==> config.mk <==
export PLATFORM = asap7
export DESIGN_NAME = mips_cpu_cache_arbiter
export DESIGN_NICKNAME = d
export VERILOG_FILES = /design/src/rtl/mips_cpu_cache_arbiter.sv
export SDC_FILE = /design/constraint.sdc
export NUM_CORES = 1
export LEC_CHECK = 0
export ABC_AREA = 1
export BUFFER_PORTS_ARGS = -buffer_cell BUFx2_ASAP7_75t_R
export CAP_MARGIN = 5
export CELL_PAD_IN_SITES_DETAIL_PLACEMENT = 0
export CELL_PAD_IN_SITES_GLOBAL_PLACEMENT = 1
export CORE_MARGIN = 3
export CORE_UTILIZATION = 32
export CORNER = TC
export CTS_CLUSTER_SIZE = 28
export DETAILED_ROUTE_END_ITERATION = 7
export HOLD_SLACK_MARGIN = 8.0
export PLACE_DENSITY_LB_ADDON = 0.05
export SLEW_MARGIN = 20
export SYNTH_ARGS = -nofsm -noshare
export SYNTH_HDL_FRONTEND = slang
export SYNTH_SLANG_ARGS = --single-unit
==> constraint.sdc <==
# times in ps, capacitances in fF
create_clock -name clk -period 260 [get_ports clk]
set_clock_uncertainty 10 [all_clocks]
set_input_delay 52 -clock clk [delete_from_list [all_inputs] [get_ports clk]]
set_output_delay 52 -clock clk [all_outputs]
set_load 2 [all_outputs]
==> src/rtl/mips_cpu_cache_arbiter.sv <==
// Shares one Avalon-style memory port between the instruction and data caches.
// Define CACHE_ARB_RR_EN for round-robin arbitration on simultaneous I/D requests; otherwise data has fixed priority.
module mips_cpu_cache_arbiter #(
   parameter int ADDR_WIDTH = 32
) (
   input  logic                  clk,
   input  logic                  rst,
   input  logic                  i_req,
   input  logic [ADDR_WIDTH-1:0] i_addr,
   output logic [31:0]           i_data,
   output logic                  i_data_valid,
   input  logic                  d_read,
   input  logic                  d_write,
   input  logic [ADDR_WIDTH-1:0] d_addr,
   input  logic [31:0]           d_writedata,
   input  logic [3:0]            d_byteenable,
   output logic [31:0]           d_data,
   output logic                  d_data_valid,
   output logic [ADDR_WIDTH-1:0] mem_address,
   output logic                  mem_read,
   output logic                  mem_write,
   output logic [31:0]           mem_writedata,
   output logic [3:0]            mem_byteenable,
   input  logic                  mem_waitrequest,
   input  logic [31:0]           mem_readdata
);

   typedef enum logic [2:0] {IDLE, I_RD, D_RD, D_WR, I_RESP, D_RESP} state_t;

   localparam logic [ADDR_WIDTH-1:0] WORD_MASK = ~(ADDR_WIDTH'(3));

   state_t state, next_state;
   logic   grant_data;
   logic   grant_instr;
   logic   is_write;

`ifdef CACHE_ARB_RR_EN
   logic last_instr;

   // Data wins a tie only when the instruction side was granted last.
   assign grant_data = (state == IDLE) && (d_read || d_write) && (!i_req || last_instr);

   always_ff @(posedge clk or negedge rst) begin
      if (!rst)
         last_instr <= 1'b1;
      else if (grant_data)
         last_instr <= 1'b0;
      else if (grant_instr)
         last_instr <= 1'b1;
   end
`else
   assign grant_data = (state == IDLE) && (d_read || d_write);
`endif

   assign grant_instr = (state == IDLE) && i_req && !grant_data;

   always_ff @(posedge clk or negedge rst) begin
      if (!rst)
         state <= IDLE;
      else
         state <= next_state;
   end

   always_comb begin
      next_state   = state;
      i_data       = '0;
      i_data_valid = 1'b0;
      d_data       = '0;
      d_data_valid = 1'b0;
      case (state)
         IDLE: begin
            if (grant_data)
               next_state = d_write ? D_WR : D_RD;
            else if (grant_instr)
               next_state = I_RD;
         end
         I_RD: begin
            if (!mem_waitrequest)
               next_state = I_RESP;
         end
         D_RD, D_WR: begin
            if (!mem_waitrequest)
               next_state = D_RESP;
         end
         I_RESP: begin
            next_state   = IDLE;
            i_data       = mem_readdata;
            i_data_valid = i_req;
         end
         D_RESP: begin
            next_state   = IDLE;
            d_data       = is_write ? 32'h0 : mem_readdata;
            d_data_valid = is_write ? d_write : d_read;
         end
         default: next_state = IDLE;
      endcase
   end

   // Bus request is captured at grant and held until the transfer completes.
   always_ff @(posedge clk or negedge rst) begin
      if (!rst) begin
         mem_address    <= '0;
         mem_read       <= 1'b0;
         mem_write      <= 1'b0;
         mem_writedata  <= '0;
         mem_byteenable <= '0;
         is_write       <= 1'b0;
      end else begin
         case (state)
            IDLE: begin
               if (grant_data && d_write) begin
                  mem_address    <= d_addr;
                  mem_write      <= 1'b1;
                  mem_writedata  <= d_writedata;
                  mem_byteenable <= d_byteenable;
                  is_write       <= 1'b1;
               end else if (grant_data) begin
                  mem_address    <= d_addr & WORD_MASK;
                  mem_read       <= 1'b1;
                  mem_writedata  <= '0;
                  mem_byteenable <= 4'hF;
                  is_write       <= 1'b0;
               end else if (grant_instr) begin
                  mem_address    <= i_addr & WORD_MASK;
                  mem_read       <= 1'b1;
                  mem_writedata  <= '0;
                  mem_byteenable <= 4'hF;
                  is_write       <= 1'b0;
               end
            end
            I_RD, D_RD, D_WR: begin
               if (!mem_waitrequest) begin
                  mem_address    <= '0;
                  mem_read       <= 1'b0;
                  mem_write      <= 1'b0;
                  mem_writedata  <= '0;
                  mem_byteenable <= '0;
               end
            end
            default: ;
         endcase
      end
   end

endmodule

==> results of run 1 <==
==> path summary, 6_finish.rpt <==
check                            startpoint                 to  slack, ps  cells past startpoint
max                                state[0]          i_data[1]        -70                      6
min                         d_writedata[23]  mem_writedata[23]         11                      4
max reg2reg                        state[0]           state[0]        -28                     10
min reg2reg                mem_writedata[3]   mem_writedata[3]         45                      1
max in group asynchronous               rst  mem_writedata[20]        172                      3
min in group asynchronous               rst    mem_address[25]         13                      3
==> state kept, by name, indices dropped and copies added, names as in the netlist <==
| signal | flops |
|---|---|
| mem_write | 1 |
| mem_address | 32 |
| state | 3 |
| is_write | 1 |
| mem_read | 1 |
| mem_writedata | 32 |
| mem_byteenable | 4 |
==> what timing repair did <==
action | 4_1_cts | 5_1_grt
resized for setup | 160 | 24
endpoints found under the hold margin | 89 | 12
endpoints found under the setup margin | 91 | 140
hold buffers | 114 | 12
pin swaps | 16 | 8
cloned | 15 | 3
setup buffers | 9 | 4
==> worst max-delay path, stage by stage, from the launching register on <==
cell	delay (ps)
DFFASRHQNx1	65
BUFx3	26
NAND2x2	16
NOR2x2	25
BUFx6f	29
AND2x2	22
BUFx6f	17
==> routing by layer <==
| layer | vias up | track usage | wire, um |
|---|---|---|---|
| M1 | 2437 | - | - |
| M2 | 3393 | 0.1469 | 952 |
| M3 | 409 | 0.1292 | 1061 |
| M4 | 123 | 0.05720 | 414 |
| M5 | 0 | 0.03983 | 233 |
| M6 | 0 | 0 | 0 |
| M7 | - | 0 | 0 |
==> cell usage after synthesis (all sizes together) <==
master     instances  area [um^2]
AND2              35        3.062
DFFASRHQN         74        28.05
TIEHI              1      0.04374
NAND2             42        3.791
AO21               3       0.2624
AO22               1       0.1312
BUF               32        2.581
INV               80        3.499
NOR2              37        3.412
NAND3             32        5.263
OAI21            104        12.13
OA21               1       0.1021
AND3              34        2.974
NOR3               1       0.1604
==> report_power, final <==
| group | internal, mW | switching [mW] |
|---|---|---|
| combinational | 0.830 | 0.982 |
| sequential | 0.552 | 0.0935 |
| clock | 0.0892 | 0.138 |
==> logic make-up (layout without fill, tap and decap cells) <==
kind of cell    count (synthesis)  count (layout)  share of synthesized area
other cells                     1              74                  0.0006682
compound gates                109             109                     0.1929
buf+inv                       112             548                    0.09287
flops                          74              74                     0.4285
simple gates                  181             183                     0.2851
==> layout make-up <==
type,instances,area (um^2)
tie cells,74,3.237
flip-flops and latches,74,28.05
clock inverters,6,0.8165
well taps,104,3.033
inverters,80,3.558
fillers,1070,85.02
repair buffers,452,40.68
clock buffers,10,1.094
multi-input cells,292,34.67
==> metrics by stage <==
stage / setup WS (ps) / hold WS (ps)
after floorplan: -8.213 / 20.84
after global placement: -11.44 / 46.14
after detailed placement: -13.99 / 46.69
after CTS: -69.93 / 8.024
after global routing: -80.67 / 7.752
final: -69.87 / 11.29
==> metrics.yaml, run 1 <==
worst_setup_path:
  endpoint_kind: "output port"
  start_kind: "flip-flop"
  crit_type: "flip-flop to output port"
  crit_required_ps: 198
  cp_max_fo: 8
  cp.arrival_ps: 268
synthesis:
  synth_cell_types: 19
  ys_warn_count: 1
  synthCells: 477
  syn_area_um2: 65.46
  ys_seq_area_frac: 0.4285
  synth_seq_cells: 74
  avgSynthCellArea_um2: 0.1372
outcome:
  status: "finished with violations"
  violations: "setup timing"
place:
  place_area_um2: 92.36
  port-buffer-count: 271
  gp_congestion: 0.5255
  placed_cells: 920
  dp_hpwl_um: 1973
pwr:
  ir_drop_mv: 7.400
  p_leak_nw: 103.3
  p_per_area_nw_per_um2: 23320
  total_power_mw: 2.685
layout:
  layout_commonest_cell: "BUFx2"
  drive_gt1_frac: 0.5476
  area.growth.synth_to_final_pct: 75.88
  n_antenna_cell: 0
  layout_common_cells: "BUFx2 (364), OAI21x1 (104), INVx1 (78)"
  finish.utilization: 0.5752
  layout.nets: 1121
  final_cells: 1092
  fin_area_um2: 115.1
clock_network:
  cts_tree: "done"
  cts.path.max_buffers: 2
  htree_levels: 3
  clock-root-buffer: "BUFx4"
  numCtsBuffers: 9
  insertion_delay_ps: 64
  cts.sinks: 74
  cts.clk_slew.worst_paths_ps: 27
floorplan:
  io_pins: 274
  die_area_um2: 412.2
  start_util: 0.3271
  num_rows: 52
  fp.dieW_um: 20.30
  coreArea_um2: 200.2
  die_y_um: 20.30
route:
  initialDrtViolationCount: 123
  vias_per_cell: 5.826
  avgRoutedWirePerCell_um: 2.437
  antenna_left: 0
  via_count: 6362
  routed_wl_um: 2661
  firstDrtPassIters: 3
  drc: 0
global_routing:
  grt_pass1_vias: 6202
  grt_max_degree: 75
  grt_util_all_layers: 0.07501
  grt_pass1_wl_um: 3785
  overflow: 0
sta:
  hold_viol: 0
  final-setup-viol-count: 137
  rsz0062_at_grt: "true"
  worstMarginPinSlew_ps: 190.8
  relSlewSlack: 0.4037
  setup_ws_ps: -69.87
  fmax_mhz: 3031
  fin_crit_sh: 1.269
  fin_crit_ps: 329.9
  tns_ps: -5904
  slew_violations: 0
min_path:
  min_path_type: "primary input to flip-flop"
flow_run:
  cap_violations: 0
(Power assumes the default switching activity.)
==> run 2: changes to the inputs <==
--- a/config.mk
+++ b/config.mk
@@ -17,6 +17,7 @@
 export DETAILED_ROUTE_END_ITERATION = 7
 export HOLD_SLACK_MARGIN = 8.0
 export PLACE_DENSITY_LB_ADDON = 0.05
+export SETUP_SLACK_MARGIN = 5.0
 export SLEW_MARGIN = 20
 export SYNTH_ARGS = -nofsm -noshare
 export SYNTH_HDL_FRONTEND = slang
==> run 2 against run 1 <==
Against the previous run: the run still ends with setup timing unresolved; hold slack gained 0.39 ps; via count grew 0.17%; global-route usage shrank 0.084 points; setup slack gained 0.39 ps; utilization grew 2.9 points; clock power is essentially flat; sequential power is essentially flat; die area is the same; critical path type unchanged; critical endpoint is now i_data[19].
==> metrics.yaml, run 2 (synthesis results as in run 1) <==
route:
  firstDrtPassIters: 4
  routed_wl_um: 2638
  drc: 0
  avgRoutedWirePerCell_um: 2.389
  antenna_left: 0
  vias_per_cell: 5.773
  via_count: 6373
  initialDrtViolationCount: 87
clock_network:
  cts.path.max_buffers: 2
  htree_levels: 3
  cts.sinks: 74
  insertion_delay_ps: 64
  cts.clk_slew.worst_paths_ps: 27
  clock-root-buffer: "BUFx4"
  cts_tree: "done"
  numCtsBuffers: 9
pwr:
  total_power_mw: 2.707
  p_per_area_nw_per_um2: 22370
  pwr-share-comb: 0.677
  ir_drop_mv: 7.358
  switching_power_mw: 1.242
  p_int_mw: 1.465
  p_leak_nw: 113.6
  seq_power_share: 0.238
  clkPwrFrac: 0.084
  sw_frac_of_total: 0.4587
worst_setup_path:
  cp_slowest_cell: "DFFASRHQNx1"
  worst_path_most_repeated_cell: "BUFx3"
  cp.arrival_ps: 267
  slowest_delay_ps: 67
  crit_chain: "BUFx3 -> NAND2x2 -> NOR2x2 -> BUFx12f -> AND2x2 -> BUFx3"
  crit_type: "flip-flop to output port"
  crit_required_ps: 198
  endpoint_kind: "output port"
  start_kind: "flip-flop"
  cp_max_fo: 17
layout:
  area.growth.synth_to_final_pct: 84.88
  drive_gt1_frac: 0.5810
  fin_area_um2: 121.0
  top_regs: "mem_address (32), mem_writedata (32), mem_byteenable (4)"
  layout_common_cells: "BUFx2 (342), OAI21x1 (104), INVx1 (78)"
  n_antenna_cell: 0
  layout_commonest_cell: "BUFx2"
  layout.nets: 1133
  finish.utilization: 0.6047
floorplan:
  start_util: 0.3271
  die_area_um2: 412.2
  io_pins: 274
  num_rows: 52
  die_y_um: 20.30
  coreArea_um2: 200.2
  fp.dieW_um: 20.30
sta:
  setup_ws_ps: -69.48
  slew_violations: 0
  worstMarginPinSlew_ps: 93.88
  fin_crit_ps: 329.5
  fin_crit_sh: 1.267
  rsz0062_at_grt: "true"
  hold_viol: 0
  hold_ws_ps: 11.68
  fmax_mhz: 3035
  final-setup-viol-count: 137
  relSlewSlack: 0.7066
place:
  port-buffer-count: 271
  gp_congestion: 0.5580
  dp_slack_ps: -8.702
  place_area_um2: 96.77
  dp_hpwl_um: 2060
global_routing:
  overflow: 0
  grt_max_degree: 31
  grt_util_all_layers: 0.07418
  grt_pass1_wl_um: 3732
  grt_pass1_vias: 6314
flow_run:
  cap_violations: 0
outcome:
  violations: "setup timing"
  status: "finished with violations"
min_path:
  min_path_type: "primary input to flip-flop"
run 2: cell types whose count changed in the layout (fill, tap and decap cells not counted), sizes merged:
cell | before | now
AND3 | 36 | 34
BUF | 462 | 476
CKINVDC | 1 | 2
INV | 85 | 84
run 2: path summary, 6_finish.rpt:
check                                 start                 to  slack (ps)  cells past startpoint
max in group asynchronous               rst     mem_address[9]         180                      3
min in group asynchronous               rst  mem_writedata[27]          16                      3
setup / recovery                   state[0]         i_data[19]         -69                      6
setup reg to reg                   state[0]    mem_address[13]         -24                      9
hold reg to reg            mem_writedata[0]   mem_writedata[0]          45                      1
hold / removal                   i_addr[25]    mem_address[25]          12                      4
run 2: power by group through the flow:
stage	logic (mW)	registers, mW	clock network (mW)
CTS	1.68	0.646	0.232
global route	1.93	0.656	0.244
global placement	1.45	0.658	0
detailed placement	1.46	0.660	0
floorplan	1.01	0.652	0
finish	1.83	0.646	0.228
run 2: layout make-up:
cell class,count,area [um^2]
clock buffer,10,1.094
fill,1073,79.13
tie,74,3.237
clock inverter,6,0.9914
tap,104,3.033
sequential,74,28.05
multi-input combinational,290,38.58
inverter,80,3.558
timing repair buffer,466,42.49
run 2: layer usage:
layer | vias to the layer above | wire length (um) | global-route usage
M1 | 2441 | - | -
M2 | 3348 | 805 | 0.1273
M3 | 393 | 1126 | 0.1328
M4 | 191 | 353 | 0.05041
M5 | 0 | 353 | 0.05951
M6 | 0 | 0 | 0
M7 | - | 0 | 0
run 2: worst max-delay path: cells and delay by family (launching register included):
family | cells | cell delay, ps
buf+inv | 3 | 72
flops | 1 | 67
simple gates | 3 | 58
run 2: metrics by stage:
| stage | setup TNS, ps | std cells |
|---|---|---|
| after floorplan | 0 | 550 |
| after global placement | -294.4 | 929 |
| after detailed placement | -365.2 | 929 |
| after CTS | -4682 | 1067 |
| after global routing | -6631 | 1104 |
| final | -5447 | 1104 |
run 2: timing repair:
item                                   CTS  global route
setup endpoints to repair              131           138
endpoints found under the hold margin   85            26
setup buffers                            8             5
hold buffers                           107            28
gates cloned                             7             4
pin swaps                                5             8
gates resized for setup                190            50
==> run 3: changes to the inputs <==
--- a/config.mk
+++ b/config.mk
@@ -5,13 +5,12 @@
 export SDC_FILE = /design/constraint.sdc
 export NUM_CORES = 1
 export LEC_CHECK = 0
-export ABC_AREA = 1
 export BUFFER_PORTS_ARGS = -buffer_cell BUFx2_ASAP7_75t_R
 export CAP_MARGIN = 5
 export CELL_PAD_IN_SITES_DETAIL_PLACEMENT = 0
 export CELL_PAD_IN_SITES_GLOBAL_PLACEMENT = 1
 export CORE_MARGIN = 3
-export CORE_UTILIZATION = 32
+export CORE_UTILIZATION = 29
 export CORNER = TC
 export CTS_CLUSTER_SIZE = 28
 export DETAILED_ROUTE_END_ITERATION = 7
==> run 3 against run 2 <==
Against the previous run: sequential power decreased by 9.0%; clock power is 2% higher; critical endpoint is now d_data[5]; total power decreased by 28%; non-clock buffer count is 83 lower; the run still ends with setup timing unresolved; cell count down 19%; count of clock-buffer cells in the layout grew 3; global-route usage decreased by 0.20 points; synthesized cell count is 25% lower; sequential share of layout area up 7.9 points; design area fell by 25%; largest power group unchanged; register-to-register slack lost 2 ps; combinational power down 38%.
==> metrics.yaml, run 3 <==
place:
  place_area_um2: 78.75
  dp_hpwl_um: 1836
  gp_congestion: 0.5451
  port-buffer-count: 271
  dp_slack_ps: -2.968
route:
  initialDrtViolationCount: 118
  firstDrtPassIters: 3
  avgRoutedWirePerCell_um: 2.627
  vias_per_cell: 5.949
  drc: 0
  via_count: 5348
  routed_wl_um: 2362
  antenna_left: 0
clock_network:
  insertion_delay_ps: 62
  cts.path.max_buffers: 2
  cts_tree: "done"
  cts.sinks: 74
  cts.clk_slew.worst_paths_ps: 24
  htree_levels: 3
  clock-root-buffer: "BUFx4"
  numCtsBuffers: 9
floorplan:
  die_y_um: 19.52
  fp.dieW_um: 19.52
  start_util: 0.2981
  io_pins: 274
  coreArea_um2: 177.9
  num_rows: 49
  die_area_um2: 381.1
sta:
  hold_viol: 0
  final-setup-viol-count: 131
  fin_crit_ps: 323.7
  rsz0062_at_grt: "true"
  hold_ws_ps: 11.99
  fin_crit_sh: 1.245
  relSlewSlack: 0.6907
  setup_ws_ps: -63.68
  tns_ps: -4755
  slew_violations: 0
  fmax_mhz: 3089
  worstMarginPinSlew_ps: 98.98
synthesis:
  synth.most_common_cell: "INVx1"
  synth_largest_area_cell: "DFFASRHQNx1"
  ys_seq_area_frac: 0.5290
  netlist.area_leader.share: 0.5290
  synthCells: 356
  avgSynthCellArea_um2: 0.1490
  ys.flop_type: "DFFASRHQNx1"
  synthTopCellsByCount: "INVx1 (75), DFFASRHQNx1 (74), AND2x2 (67)"
  synth_seq_cells: 74
  yosys-top-cells-area: "DFFASRHQNx1 (53%), AND2x2 (11%), AO32x1 (7.7%)"
  async_flop_share: 1.000
  syn_area_um2: 53.03
  ys_warn_count: 1
  synth_cell_types: 26
layout:
  fin_area_um2: 90.31
  multi_input_area_um2: 19.23
  n_antenna_cell: 0
  layout.nets: 934
  drive_gt1_frac: 0.6205
  layout_common_cells: "BUFx2 (311), INVx1 (74), DFFASRHQNx1 (74), TIEHIx1 (74), AND2x2 (67)"
  top_regs: "mem_address (32), mem_writedata (32), mem_byteenable (4)"
  fill_cells: 941
  regArea_um2: 28.05
  area.growth.synth_to_final_pct: 70.31
  layout_commonest_cell: "BUFx2"
worst_setup_path:
  start_kind: "flip-flop"
  cp_max_fo: 11
  endpoint_kind: "output port"
  crit_type: "flip-flop to output port"
  crit_required_ps: 198
  cp.arrival_ps: 262
global_routing:
  grt_max_degree: 36
  top_usage_layer: "M2"
  overflow: 0
  m2_usage: 0.1339
  grt_util_all_layers: 0.07217
  grt_pass1_wl_um: 3357
  m3_usage: 0.1156
  use_m4: 0.06752
  grt_pass1_vias: 5135
min_path:
  min_path_type: "primary input to async pin"
flow_run:
  cap_violations: 0
outcome:
  violations: "setup timing"
  status: "finished with violations"
pwr:
  total_power_mw: 1.958
  ir_drop_mv: 4.433
  p_per_area_nw_per_um2: 21680
  p_leak_nw: 79.08
[run 3: through the flow]
stage / instances / utilization
global route: 899 / 0.5077
CTS: 892 / 0.5019
global placement: 792 / 0.4427
detailed placement: 792 / 0.4427
finish: 899 / 0.5077
floorplan: 429 / -
[run 3: where the power goes]
part	internal (mW)	switching, mW
Clock	0.113	0.121
Combinational	0.574	0.563
Sequential	0.533	0.0548
Total	1.22	0.739
[run 3: cells by family (layout without fill, tap and decap cells)]
kind of cell           Yosys count  after routing  share of synthesized area
AOI/OAI and AO/OA               96             96                     0.2208
buffers and inverters          104            475                     0.1119
other                            1             74                  0.0008249
and+or+nand+nor                 81             82                     0.1375
DFF                             74             74                     0.5290
[run 3: final cells by class]
type                       count  area share
sequential                    74      0.3106
multi-input combinational    178      0.2129
clock inverter                 3    0.002745
inverter                      76     0.03713
tap                           98     0.03164
tie                           74     0.03584
clock buffer                  13     0.01711
timing repair buffer         383      0.3520
[run 3: worst max-delay path, stage by stage (launching register included)]
cell and delay, ps:
DFFASRHQNx1 70, INVx2 14, AND4x2 46, BUFx6f 26, AND2x2 22, BUFx3 18
[run 3: repair_timing]
item                       in CTS  in global routing
setup buffers                   6                  2
pin swaps                       4                  2
gates cloned                    8                  3
setup endpoints to repair      99                135
resized for setup              80                 12
hold endpoints to repair       67                  2
hold buffers                   70                  2
[run 3: routing by layer]
| layer | up-vias | routed length, um |
|---|---|---|
| M5 | 6 | 227 |
| M2 | 2803 | 791 |
| M1 | 2011 | - |
| M7 | - | 0 |
| M4 | 133 | 446 |
| M6 | 0 | 0 |
| M3 | 395 | 896 |
[run 3: path summary, 6_finish.rpt]
kind / slack, ps / start / end / cells past startpoint
hold / removal: 12 / rst / mem_address[10] / 3
hold reg to reg: 48 / mem_write / mem_write / 1
setup / recovery: -64 / state[0] / d_data[5] / 5
setup reg to reg: -26 / state[0] / mem_address[20] / 6
max in group asynchronous: 190 / rst / mem_address[31] / 3
min in group clk: 13 / i_addr[24] / mem_address[24] / 3
